==> src/rtl/mux_guard_pkg.sv <==
// Shared types and helpers for the mux address guard.
package mux_guard_pkg;

    // Guard FSM states
    typedef enum logic [1:0] {
        ST_OFF    = 2'd0,
        ST_SETTLE = 2'd1,
        ST_ON     = 2'd2,
        ST_LOCK   = 2'd3
    } state_t;

    // Flat index of the unordered channel pair (i<j) among n channels
    function automatic int pair_idx(input int i, input int j, input int n);
        return i * n - (i * (i + 1)) / 2 + (j - i - 1);
    endfunction

endpackage

==> src/rtl/adr_conflict_detect.sv <==
// Combinational pairwise address-collision detector across NCH channels.
module adr_conflict_detect
    import mux_guard_pkg::*;
#(
    parameter int NCH  = 3,
    parameter int ADRW = 4
) (
    input  logic [NCH*ADRW-1:0] adr,
    output logic                conflict
);

    localparam int NPAIR = NCH * (NCH - 1) / 2;

    logic [NPAIR-1:0] pair_eq;

    // One equality comparator per unordered channel pair
    for (genvar i = 0; i < NCH - 1; i++) begin : g_i
        for (genvar j = i + 1; j < NCH; j++) begin : g_j
            assign pair_eq[pair_idx(i, j, NCH)] =
                (adr[i*ADRW +: ADRW] == adr[j*ADRW +: ADRW]);
        end
    end

    assign conflict = |pair_eq;

endmodule

==> src/rtl/mux_guard.sv <==
// Mux-address protection: collision gating, break-before-make settle
// sequencing and collision lockout with sticky flag and event counter.
// All outputs are registered from the current state, so each FSM
// transition becomes visible on the outputs one edge after it is taken.
module mux_guard
    import mux_guard_pkg::*;
#(
    parameter int NCH    = 3,
    parameter int ADRW   = 4,
    parameter int SETTLE = 4,
    parameter int CNTW   = 16
) (
    input  logic                clock,
    input  logic                reset,
    input  logic [NCH*ADRW-1:0] adr_in,
    input  logic                mux_en_in,
    input  logic                fault_clr,
    output logic [NCH*ADRW-1:0] adr_out,
    output logic                mux_en_out,
    output logic                settling,
    output logic                locked,
    output logic                fault_sticky,
    output logic [CNTW-1:0]     conflict_cnt
);

    localparam int TW = $clog2(SETTLE + 1);

    state_t          state, state_nxt;
    logic [TW-1:0]   timer, timer_nxt;
    logic            conflict;
    logic            qc;
    logic            qc_q;
    logic            qc_rise;
    logic            change;

    adr_conflict_detect #(
        .NCH  (NCH),
        .ADRW (ADRW)
    ) u_detect (
        .adr      (adr_in),
        .conflict (conflict)
    );

    // A collision only matters when the sequencer is asking for the mux
    assign qc      = conflict & mux_en_in;
    assign qc_rise = qc & ~qc_q;
    assign change  = (adr_in != adr_out);

    // Next-state and settle-timer logic
    always_comb begin
        state_nxt = state;
        timer_nxt = timer;
        unique case (state)
            ST_OFF: begin
                if (qc) begin
                    state_nxt = ST_LOCK;
                end else if (mux_en_in) begin
                    state_nxt = ST_SETTLE;
                    timer_nxt = TW'(SETTLE);
                end
            end
            ST_SETTLE: begin
                if (qc) begin
                    state_nxt = ST_LOCK;
                end else if (!mux_en_in || change) begin
                    state_nxt = ST_OFF;
                end else if (timer == TW'(1)) begin
                    state_nxt = ST_ON;
                end else begin
                    timer_nxt = timer - TW'(1);
                end
            end
            ST_ON: begin
                if (qc) begin
                    state_nxt = ST_LOCK;
                end else if (!mux_en_in || change) begin
                    state_nxt = ST_OFF;
                end
            end
            ST_LOCK: begin
                // Re-arm only after the requester drops enable
                if (!mux_en_in) begin
                    state_nxt = ST_OFF;
                end
            end
            default: state_nxt = ST_OFF;
        endcase
    end

    // State and settle-timer registers
    always_ff @(posedge clock or posedge reset) begin
        if (reset) begin
            state <= ST_OFF;
            timer <= '0;
        end else begin
            state <= state_nxt;
            timer <= timer_nxt;
        end
    end

    // Registered mux-side outputs; addresses only track while the mux is off
    always_ff @(posedge clock or posedge reset) begin
        if (reset) begin
            adr_out    <= '0;
            mux_en_out <= 1'b0;
            settling   <= 1'b0;
            locked     <= 1'b0;
        end else begin
            mux_en_out <= (state == ST_ON);
            settling   <= (state == ST_SETTLE);
            locked     <= (state == ST_LOCK);
            if (state == ST_OFF || state == ST_LOCK) begin
                adr_out <= adr_in;
            end
        end
    end

    // Fault history: a fresh conflict beats a same-cycle clear
    always_ff @(posedge clock or posedge reset) begin
        if (reset) begin
            qc_q         <= 1'b0;
            fault_sticky <= 1'b0;
            conflict_cnt <= '0;
        end else begin
            qc_q <= qc;
            if (qc) begin
                fault_sticky <= 1'b1;
            end else if (fault_clr) begin
                fault_sticky <= 1'b0;
            end
            if (fault_clr) begin
                conflict_cnt <= qc_rise ? CNTW'(1) : '0;
            end else if (qc_rise && conflict_cnt != {CNTW{1'b1}}) begin
                conflict_cnt <= conflict_cnt + CNTW'(1);
            end
        end
    end

endmodule

==> config.mk <==
export PLATFORM = asap7
export DESIGN_NAME = mux_guard
export DESIGN_NICKNAME = d
export VERILOG_FILES = /design/src/rtl/mux_guard_pkg.sv /design/src/rtl/adr_conflict_detect.sv /design/src/rtl/mux_guard.sv
export SDC_FILE = /design/constraint.sdc
export NUM_CORES = 1
export LEC_CHECK = 0
export BUFFER_PORTS_ARGS = -buffer_cell BUFx2_ASAP7_75t_R
export CAP_MARGIN = 20
export CELL_PAD_IN_SITES_DETAIL_PLACEMENT = 0
export CELL_PAD_IN_SITES_GLOBAL_PLACEMENT = 2
export CORE_MARGIN = 1
export CORE_UTILIZATION = 40
export CORNER = TC
export DETAILED_ROUTE_END_ITERATION = 12
export PLACE_DENSITY_LB_ADDON = 0.1
export SLEW_MARGIN = 25
export SYNTH_ARGS = -nofsm -noshare
export SYNTH_HDL_FRONTEND = slang
export SYNTH_HIERARCHICAL = 1
export SYNTH_MINIMUM_KEEP_SIZE = 0
export SYNTH_SLANG_ARGS = --single-unit
==> constraint.sdc <==
# times in ps, capacitances in fF
create_clock -name clock -period 899 [get_ports clock]
set_input_delay 179.8 -clock clock [delete_from_list [all_inputs] [get_ports clock]]
set_output_delay 179.8 -clock clock [all_outputs]
set_load 3 [all_outputs]
==> After elaboration in Yosys (flattened, before gate mapping) <==
Cells that the tools add are included.
{ "word_totals": {"register_bits": 38, "latchBits": 0, "ramBits": 0, "romBits": 0, "in_bits": 16, "output_inout_bits": 32, "elab_cells": 63, "memories": 0} }
{ "classes": {"addsub": 2, "multipliers": 0, "n_div": 0, "order_cmp": 0, "n_eq_ne": 18, "shift": 0, "muxes": 20, "bitwise": 3, "reduce_logical": 11} }
{ "ops": {"columns": ["op", "n"], "rows": [
  ["16-bit 2-to-1 mux", 2],
  ["16-bit by 1-bit adder with 16-bit output (second input constant)", 1],
  ["2-bit 2-to-1 mux", 8],
  ["16-bit != test (second input constant)", 1],
  ["3-bit 2-to-1 mux", 5],
  ["4-bit == test", 3],
  ["12-bit != test", 1],
  ["2-bit != test (second input constant)", 6],
  ["2-bit one-hot mux with 4 select lines", 1],
  ["3-bit != test (second input constant)", 2],
  ["3-bit one-hot mux with 2 select lines", 1],
  ["6-bit AND reduction", 1],
  ["2-bit nonzero test", 3],
  ["2-bit == test (second input constant)", 2],
  ["4-bit != test (second input constant)", 1],
  ["4-bit AND reduction", 1],
  ["3-bit by 1-bit == test with 1-bit output (second input constant)", 1],
  ["1-bit 2-to-1 mux", 3],
  ["3-bit OR reduction", 1],
  ["3-bit by 1-bit subtractor with 3-bit output (second input constant)", 1],
  ["1-bit bitwise AND", 2],
  ["2-bit by 1-bit == test with 1-bit output (second input constant)", 1],
  ["2-bit zero test", 1],
  ["1-bit logical OR", 2],
  ["other kinds (3)", 3]
]} }

==> Logic depth before layout (Yosys ltp) <==
Gate-level depths: netlist (run 1).
{ "logic_depth": {"ltp_word": 7, "ltp_mapped": 10, "mapped_depth_nobuf": 10} }

==> Hierarchy <==
Netlist (run 1), hierarchy kept.
{ "by_module_without_submodules": {"columns": ["module", "instances", "cells_per_inst", "area_per_inst_um2", "seq_area_each_um2"], "rows": [
  ["mux_guard", 1, 216, 30.545, 14.405],
  ["adr_conflict_detect", 1, 16, 2.435, 0.000]
]} }

==> Least setup slack after synthesis (run 1) <==
Ideal clock, no wire load.
{ "synth_timing": {"path_kind": "input-to-reg", "from": "input adr_in[5]", "to": "register conflict_cnt[15]", "setup_time_ps": 25.3, "t_arrival_ps": 453.4, "required_ps": 873.7, "slack_ps": 420.3, "stages": 10, "path_buffers": 0, "path_cell_list": "XNOR2x2 > AND4x1 > OR3x2 > NAND2x1 > INVx1 > NAND2x1 > OR4x2 > OR3x1 > OR3x1 > AOI21x1"} }
{ "synth_between": {"elab_chain_len": 6, "elab_cells_between_ends": 7, "classes_between": "eq/ne: 2; bitwise: 2; reduce/logical: 3"} }
{ "synth_lines": {"columns": ["item", "line", "rtl"], "rows": [
  ["start, declared", "mux_guard.sv:15", "input logic [NCH*ADRW-1:0] adr_in,"],
  ["4-bit == test", "adr_conflict_detect.sv:20", "(adr[i*ADRW +: ADRW] == adr[j*ADRW +: ADRW]);"],
  ["3-bit OR reduction *", "adr_conflict_detect.sv:24", "assign conflict = |pair_eq;"],
  ["via conflict", "mux_guard.sv:30", "logic conflict;"],
  ["1-bit bitwise AND *", "mux_guard.sv:45", "assign qc = conflict & mux_en_in;"],
  ["via qc", "mux_guard.sv:31", "logic qc;"],
  ["1-bit bitwise AND *", "mux_guard.sv:46", "assign qc_rise = qc & ~qc_q;"],
  ["1-bit logical AND *", "mux_guard.sv:133", "end else if (qc_rise && conflict_cnt != {CNTW{1'b1}}) begin"],
  ["2-bit nonzero test (no line) *", null, null],
  ["end signal, assigned", "mux_guard.sv:132", "conflict_cnt <= qc_rise ? CNTW'(1) : '0;"],
  ["end signal, assigned", "mux_guard.sv:134", "conflict_cnt <= conflict_cnt + CNTW'(1);"],
  ["end, declared", "mux_guard.sv:23", "output logic [CNTW-1:0] conflict_cnt"]
]} }
The timed path passes the listed nets; every way through them passes the cells marked *.
A chain may end at the register's enable or synchronous reset.

==> Final worst setup path (run 1) <==
{ "layout_timing": {"from": "input adr_in[10]", "to": "register conflict_cnt[15]"} }
The elaborated chain is that of the path after synthesis.

==> metrics.md, run 1 <==
| Metric | Value |
|---|---|
| Required time worst endpoint | `932 ps` |
| Num CTS Buffers | `5` |
| Dominant cell type by area after synthesis | `DFFASRHQNx1` |
| PD cells | `3030 nW/um2` |
| Worst IR Drop VDD | `0.000696 V` |
| M2 WL | `272 um` |
| Crit path time final | `474 ps` |
| CP bufs+invs | `2` |
| Slowest stage delay, CP | `55 ps` |
| Row count | `33` |
| Cell leakage power | `0.0278 uW` |
| Final net count | `334` |
| Drt initial violations | `43` |
| Setup CP Type | `input port to flop` |
| Async S/R FF share, synth | `1.00` |
| Initial DRT Pass Iterations | `3` |
| Total track usage | `0.0637` |
| Syn. warnings | `33` |
| Post-CTS setup repair buffer count | `0` |
| Drt drc | `0` |
| Longest Clk Path Bufs | `2` |
| Final setup violation count | `0` |
| CP Launch Type | `input port` |
| CTS sink cnt | `38` |
| Highest metal used | `M5` |
| Syn avg cell area | `0.142 um2` |
| Final period utilization | `0.527` |
| CTS tree | `built` |
| Starting Density | `0.410` |
| RSZ-0062 raised after global routing | `false` |
| Setup TNS | `0 ps` |
| Share of cells above drive strength 1 | `0.345` |
| Outcome | `complete, no violations` |
| Crit path cell chain | `BUFx2 > XNOR2x1 > AND4x1 > OR3x2 > NAND2x1 > INVx1 > NAND2x1 > OR4x2 > OR3x1 > OR3x1 > AOI21x1` |
| Clk pin slew, worst setup/hold paths | `34 ps` |
| Cell variety after synth | `33` |
| Most numerous cell in the Yosys netlist | `INVx1` |
| Die area | `123 um2` |
| Synth top cells by count | `INVx1, DFFASRHQNx1, NAND2x1` |
| Synth Cell Area | `33.0 um2` |
| Die width | `11.1 um` |
| Core Region | `80.4 um2` |
| Register area share after synthesis | `0.437` |
| Global-route wire length before repair | `1.01 mm` |
| Final hold violation count | `0` |
| Routed wl M3 | `277 um` |
| Gate Count Post-Synth | `232` |
| Largest net degree at the start of global routing | `39` |
| Worst path slowest cell | `OR4x2` |
| Synth area leaders | `DFFASRHQNx1, INVx1, NAND2x1` |
| Pins over their slew limit | `0` |
| Share of the core filled with cells | `0.503` |
| Diodes inserted | `0` |
| Total gr overflow | `0` |
| Worst Hold Class | `flop to flop` |
| CP max FO | `6` |
| Clock latency on the worst-skew pair | `52 ps` |
| WL M4 | `53 um` |
| Number of global-route vias before repair | `2,172` |
| Top_reg_cell synth | `DFFASRHQNx1` |
| Highest Clock Rate | `2110 MHz` |
| CTS HTree Levels | `2` |
| Syn-to-layout area delta | `22.5%` |
| Hpwl dp | `479 um` |
| Yosys top cell area share | `0.437` |
| Worst-margin pin slew | `115 ps` |
| Synthesized flop and latch total | `38` |
| Vias per cell | `6.24` |
| Height of the die | `11.1 um` |
| I/O pins | `48` |
| # resized after CTS | `0` |
| Critical Path AT | `507 ps` |
| DR vias | `2,401` |
| PortBufs | `47` |
| Routed wire length | `625 um` |
| Critical Path Sink Type | `flop` |
| Layout Skew | `4.56 ps` |
| Max_cap viols | `0` |
| Avg WL per Cell | `1.62 um` |
| Root Buffer | `BUFx2` |
| Post-CTS Hold Fix Bufs | `0` |
| Slew HR | `0.639` |
| Final ANT Viol Nets | `0` |
| CP delay by family, top | `simple AND/OR/NAND/NOR gates` |
| Routability cong. | `0.574` |
[sequential cells by signal, indices dropped and copies added (netlist names)]
name          count
conflict_cnt     16
adr_out          12
timer             3
state             2
fault_sticky      1
locked            1
mux_en_out        1
qc_q              1
settling          1
[report_power, final]
group	internal (uW)	leakage (uW)	switching, uW	total [uW]
clock network	15.1	0.000955	16.1	31.2
registers	41.8	0.00604	6.85	48.6
logic	20.1	0.0208	22.6	42.7
total	77.0	0.0278	45.6	123
[logic make-up after synthesis]
kind of cell | share of synthesized area
DFF | 0.437
and+or+nand+nor | 0.208
buffers and inverters | 0.0663
xor gates and xnor gates | 0.105
AOI/OAI and AO/OA | 0.182
other | 0.00133
[worst paths after layout]
check                      cells after the start                            to                   startpoint  slack, ps
max reg2reg                                    6  conflict_cnt[15]$_DFFE_PP0P_  conflict_cnt[0]$_DFFE_PP0P_        517
max in group asynchronous                      3          state[1]$_DFFE_PP0P_                        reset        705
min in group asynchronous                      3  conflict_cnt[11]$_DFFE_PP0P_                        reset        160
min                                            1          timer[2]$_DFFE_PP0P_         timer[2]$_DFFE_PP0P_         58
min reg2reg                                    1          timer[2]$_DFFE_PP0P_         timer[2]$_DFFE_PP0P_         58
max                                           11  conflict_cnt[15]$_DFFE_PP0P_                   adr_in[10]        425
[through the flow]
step | hold WS (ps) | cell area (um2) | worst slack [ps] | power (uW) | std cells
after floorplan | 56.6 | 34.6 | 420 | 82.5 | 269
after global placement | 61.4 | 39.6 | 373 | 93.0 | 377
after detailed placement | 61.6 | 39.6 | 368 | 93.0 | 377
after CTS | 59.3 | 40.4 | 430 | 124 | 385
after global routing | 62.1 | 40.4 | 419 | 128 | 385
final | 58.2 | 40.4 | 425 | 123 | 385
[routing by layer]
layer / up-vias / GRT usage
M7: - / 0
M6: 0 / 0
M5: 0 / 0.0201
M4: 27 / 0.0253
M3: 134 / 0.115
M2: 1334 / 0.153
M1: 906 / -
[cell type report]
type | count | area [um2]
well taps | 66 | 1.92
flip-flops and latches | 38 | 14.4
repair buffers | 48 | 3.51
fillers | 474 | 39.9
clock buffers | 8 | 0.816
inverters | 40 | 1.75
multi-input cells | 147 | 16.3
tie cells | 38 | 1.66
[placed cells by master, fill, tap and decap left out, types with 2 or more instances in the layout]
cell type,instances
AOI211x1,3
XNOR2x1,7
OAI21x1,7
AND5x1,4
TIEHIx1,38
AO22x1,2
AND4x1,8
OR5x1,3
XNOR2x2,8
BUFx2,53
NOR2x1,7
OR3x1,6
OA21x2,17
AND3x1,10
AND2x2,5
AO21x1,12
XOR2x2,6
DFFASRHQNx1,38
OR2x2,5
INVx1,40
NAND2x1,20
OA211x2,6
(Power assumes the default switching activity.)
==> run 2, diff against run 1 <==
Settings changed: CORE_UTILIZATION 40 to 37.
Clock period 899 ps to 480 ps, I/O delays scaled along.
==> metrics.md, run 2 (synthesis results as in run 1) <==
| Metric | Value |
|---|---|
| Outcome | `complete, no violations` |
| CTS HTree Levels | `2` |
| R2R Path Start | `conflict_cnt[0]$_DFFE_PP0P_` |
| I/O pins | `48` |
| Setup slack, reg-to-reg | `98 ps` |
| Total gr overflow | `0` |
| Critical Path Sink Type | `flop` |
| Final ANT Viol Nets | `0` |
| Pins over their slew limit | `0` |
| Finished Cell Area | `40.5 um2` |
| Area of the multi-input gates | `16.3 um2` |
| Critical Path AT | `420 ps` |
| Number of global-route vias before repair | `2,254` |
| Core Region | `86.3 um2` |
| Critical R2R Capture | `conflict_cnt[15]$_DFFE_PP0P_` |
| CP Launch Type | `input port` |
| DR vias | `2,354` |
| Longest Clk Path Bufs | `2` |
| Share of cells above drive strength 1 | `0.345` |
| Diodes inserted | `0` |
| Worst r2r path cells | `6` |
| Hold path start | `fault_clr` |
| Routed wl M3 | `285 um` |
| Post-CTS setup repair buffer count | `0` |
| Commonest non-fill, non-tap cell in the layout | `BUFx2` |
| # resized after CTS | `0` |
| Required time worst endpoint | `514 ps` |
| Register Area | `14.4 um2` |
| M2 WL | `276 um` |
| DP Worst Slack | `35.2 ps` |
| PortBufs | `47` |
| Worst Hold Class | `input port to flop` |
| WL M4 | `52 um` |
| CTS sink cnt | `38` |
| Starting Density | `0.382` |
| Hpwl dp | `489 um` |
| Worst-margin pin slew | `116 ps` |
| Crit path time final | `385 ps` |
| Vias per cell | `6.08` |
| Drt initial violations | `61` |
| Commonest cells after routing, fill and taps aside | `BUFx2, INVx1, DFFASRHQNx1, TIEHIx1, NAND2x1` |
| PD cells | `5750 nW/um2` |
| Dpl cells | `379` |
| CP max FO | `6` |
| Avg WL per Cell | `1.65 um` |
| Final net count | `334` |
| Setup CP Type | `input port to flop` |
| Largest registers | `conflict_cnt (16), adr_out (12), timer (3)` |
| Die area | `131 um2` |
| Max reg flops | `16` |
| Most flops, register | `conflict_cnt` |
| Largest net degree at the start of global routing | `39` |
| Layout Skew | `5.10 ps` |
| Routed wire length | `637 um` |
| Cell leakage power | `0.0279 uW` |
| Routability cong. | `0.562` |
| Total track usage | `0.0613` |
| Final Non-Filler Cells | `387` |
| RSZ-0062 raised after global routing | `false` |
| Highest Clock Rate | `2600 MHz` |
| Clock latency on the worst-skew pair | `54 ps` |
| Filler cells | `492` |
| Row count | `34` |
| Drt drc | `0` |
| Root Buffer | `BUFx2` |
| Hold path cells | `2` |
| Clk pin slew, worst setup/hold paths | `38 ps` |
| Slew HR | `0.637` |
| Syn-to-layout area delta | `22.8%` |
| Final setup violation count | `0` |
| Setup TNS | `0 ps` |
| CTS tree | `built` |
| Num CTS Buffers | `5` |
| Height of the die | `11.4 um` |
| Placed Area | `39.7 um2` |
| Global-route wire length before repair | `1.07 mm` |
| Max_cap viols | `0` |
| Final period utilization | `0.803` |
| Final hold violation count | `0` |
| Worst setup margin | `94.7 ps` |
| Worst IR Drop VDD | `0.00140 V` |
| Post-CTS Hold Fix Bufs | `0` |
| Initial DRT Pass Iterations | `3` |
| Hold endpoint | `conflict_cnt[15]$_DFFE_PP0P_` |
| Die width | `11.4 um` |
run 2: routing by layer:
layer / up-vias / GRT usage / share of wire
M6: 0 / 0 / 0
M1: 904 / - / -
M5: 0 / 0.0183 / 0.036
M3: 108 / 0.111 / 0.45
M4: 28 / 0.0240 / 0.082
M7: - / 0 / 0
M2: 1314 / 0.149 / 0.43
run 2: final cells by class:
cell class,instances,share of cell area
Timing Repair Buffer,48,0.0868
Inverter,40,0.0432
Tap cell,68,0.0490
Clock inverter,1,0.00180
Clock buffer,7,0.0191
Sequential cell,38,0.356
Tie cell,38,0.0410
Multi-Input combinational cell,147,0.404
run 2: worst max path at each step:
stage                                      from                      endpoint  slack [ps]  depth (start not counted)
finish                               adr_in[10]  conflict_cnt[15]$_DFFE_PP0P_          95                         11
global route                         adr_in[10]  conflict_cnt[15]$_DFFE_PP0P_          85                         11
CTS                 conflict_cnt[0]$_DFFE_PP0P_  conflict_cnt[15]$_DFFE_PP0P_          98                          6
detailed placement                   adr_in[10]  conflict_cnt[15]$_DFFE_PP0P_          35                         11
global placement                     adr_in[10]  conflict_cnt[15]$_DFFE_PP0P_          39                         11
floorplan                             adr_in[5]  conflict_cnt[15]$_DFFE_PP0P_          85                         10
run 2: stage by stage:
stage / power [uW] / hold slack, ps / util
after floorplan: 154 / 56.6 / -
after global placement: 174 / 60.6 / 0.460
after detailed placement: 174 / 60.0 / 0.460
after CTS: 235 / 55.8 / 0.470
after global routing: 242 / 54.1 / 0.470
final: 233 / 56.9 / 0.470
run 2: critical path, cell delays in order:
cell and delay [ps]:
BUFx2 26, XNOR2x1 27, AND4x1 33, OR3x2 23, NAND2x1 22, INVx1 24, NAND2x1 21, OR4x2 55
OR3x1 39, OR3x1 36, AOI21x1 14
run 2: report_power, final:
part / leakage (uW) / internal (uW) / switching, uW / total [uW]
combinational: 0.0208 / 37.7 / 42.3 / 80.0
clock: 0.00103 / 28.9 / 32.9 / 61.8
sequential: 0.00604 / 78.2 / 13.0 / 91.2
total: 0.0279 / 145 / 88.2 / 233
==> run 3, diff against run 2 <==
Settings changed: CORE_UTILIZATION 37 to 33.
Clock period 480 ps to 340 ps, I/O delays scaled along.
==> metrics.md, run 3 (synthesis results as in run 1) <==
| Metric | Value |
|---|---|
| Final setup violation count | `0` |
| Routed wl M3 | `297 um` |
| Max_cap viols | `0` |
| CTS tree | `built` |
| Worst IR Drop VDD | `0.00224 V` |
| Hpwl dp | `516 um` |
| Worst path slowest cell | `DFFASRHQNx1` |
| Final Non-Filler Cells | `413` |
| Height of the die | `12.0 um` |
| Filler cells | `550` |
| Most flops, register | `conflict_cnt` |
| Largest net degree at the start of global routing | `39` |
| Cell leakage power | `0.0314 uW` |
| Syn-to-layout area delta | `29.2%` |
| Worst setup margin | `11.5 ps` |
| Final period utilization | `0.966` |
| Post-CTS Hold Fix Bufs | `0` |
| Critical Path AT | `365 ps` |
| DP Worst Slack | `-28.7 ps` |
| Crit path cell chain | `OR5x1 > OR5x1 > OR4x2 > OR3x1 > OR3x1 > AOI21x1` |
| PD cells | `7840 nW/um2` |
| Outcome | `complete, no violations` |
| Commonest cells after routing, fill and taps aside | `BUFx2, INVx1, DFFASRHQNx1, TIEHIx1, BUFx3` |
| Routability cong. | `0.533` |
| Layout Skew | `4.72 ps` |
| Max reg flops | `16` |
| Routed wire length | `672 um` |
| Number of global-route vias before repair | `2,338` |
| Row count | `36` |
| Commonest non-fill, non-tap cell in the layout | `BUFx2` |
| Final net count | `356` |
| DR vias | `2,456` |
| Vias per cell | `5.95` |
| Root Buffer | `BUFx2` |
| Initial DRT Pass Iterations | `4` |
| Highest Clock Rate | `3040 MHz` |
| CP Launch Type | `flop` |
| Total track usage | `0.0572` |
| Share of cells above drive strength 1 | `0.393` |
| Total gr overflow | `0` |
| Required time worst endpoint | `376 ps` |
| Worst-margin pin slew | `120 ps` |
| M2 WL | `297 um` |
| Core Region | `96.6 um2` |
| CP max FO | `3` |
| Dpl cells | `403` |
| Starting Density | `0.341` |
| Crit path time final | `329 ps` |
| Critical Path Sink Type | `flop` |
| Diodes inserted | `0` |
| Global-route wire length before repair | `1.10 mm` |
| Worst Hold Class | `input port to flop` |
| Num CTS Buffers | `5` |
| Slowest stage delay, CP | `68 ps` |
| Setup CP Type | `flop to flop` |
| Hold path cells | `2` |
| Longest Clk Path Bufs | `2` |
| Final hold violation count | `0` |
| Die width | `12.0 um` |
| CTS HTree Levels | `2` |
| Drt drc | `0` |
| Final ANT Viol Nets | `0` |
| PortBufs | `47` |
| Avg WL per Cell | `1.63 um` |
| Largest registers | `conflict_cnt (16), adr_out (12), timer (3)` |
| Drt initial violations | `50` |
| WL M4 | `48 um` |
| RSZ-0062 raised after global routing | `false` |
| Slew HR | `0.626` |
| Die area | `144 um2` |
| Clock latency on the worst-skew pair | `54 ps` |
| Clk pin slew, worst setup/hold paths | `38 ps` |
| I/O pins | `48` |
| Worst r2r path cells | `6` |
| CTS sink cnt | `38` |
| Stages on worst setup path | `6` |
| CP delay by family, top | `simple AND/OR/NAND/NOR gates` |
| Pins over their slew limit | `0` |
| Share of the core filled with cells | `0.441` |
| CP bufs+invs | `0` |
-- run 3: cell count changes in the layout (fill, tap and decap cells not counted), sizes merged --
cell / before / now
BUF: 55 / 77
-- run 3: layer usage --
layer / track usage / share of wire / vias to the layer above
M1: - / - / 945
M2: 0.134 / 0.44 / 1355
M3: 0.103 / 0.44 / 123
M4: 0.0247 / 0.071 / 33
M5: 0.0205 / 0.042 / 0
M6: 0 / 0 / 0
M7: 0 / 0 / -
-- run 3: final cells by class --
class / instances / area (um2) / share of cell area
Tap cell: 72 / 2.10 / 0.0493
Sequential cell: 38 / 14.4 / 0.338
Clock buffer: 7 / 0.744 / 0.0175
Multi-Input combinational cell: 147 / 16.4 / 0.385
Inverter: 40 / 1.76 / 0.0414
Clock inverter: 1 / 0.0875 / 0.00205
Tie cell: 38 / 1.66 / 0.0390
Timing Repair Buffer: 70 / 5.44 / 0.128
-- run 3: worst register-to-register path: cells and delay by family (launching register included) --
| family | cells | stage delay [ps] |
|---|---|---|
| AO/OA/AOI/OAI | 1 | 14 |
| flip-flops | 1 | 68 |
| AND/OR/NAND/NOR | 5 | 228 |
-- run 3: per-stage QoR --
step / TNS (ps) / power [uW] / instance area [um2] / hold WS, ps
floorplan: -24.6 / 218 / 34.7 / 56.6
global placement: -113 / 253 / 41.6 / 61.5
detailed placement: -130 / 253 / 41.6 / 60.1
CTS: 0 / 338 / 42.6 / 25.9
global route: 0 / 348 / 42.6 / 23.9
finish: 0 / 334 / 42.6 / 28.1
-- run 3: worst paths after layout --
kind	startpoint	endpoint	slack, ps
min in group asynchronous	reset	conflict_cnt[11]$_DFFE_PP0P_	46
min reg2reg	timer[2]$_DFFE_PP0P_	timer[2]$_DFFE_PP0P_	57
max	conflict_cnt[2]$_DFFE_PP0P_	conflict_cnt[15]$_DFFE_PP0P_	11
max in group asynchronous	reset	timer[0]$_DFFE_PP0P_	259
max reg2reg	conflict_cnt[2]$_DFFE_PP0P_	conflict_cnt[15]$_DFFE_PP0P_	11
min	fault_clr	conflict_cnt[15]$_DFFE_PP0P_	28
-- run 3: repair_timing --
item / 4_1_cts / 5_1_grt
endpoints found under the setup margin: 2 / 0
hold endpoints to repair: 0 / 0
gates resized for setup: 0 / 0
setup buffers: 2 / 0
-- run 3: where the power goes --
part,internal (uW),switching (uW),leakage [uW]
clock network,38.5,46.8,0.000989
logic,58.3,63.3,0.0243
registers,110,16.7,0.00604
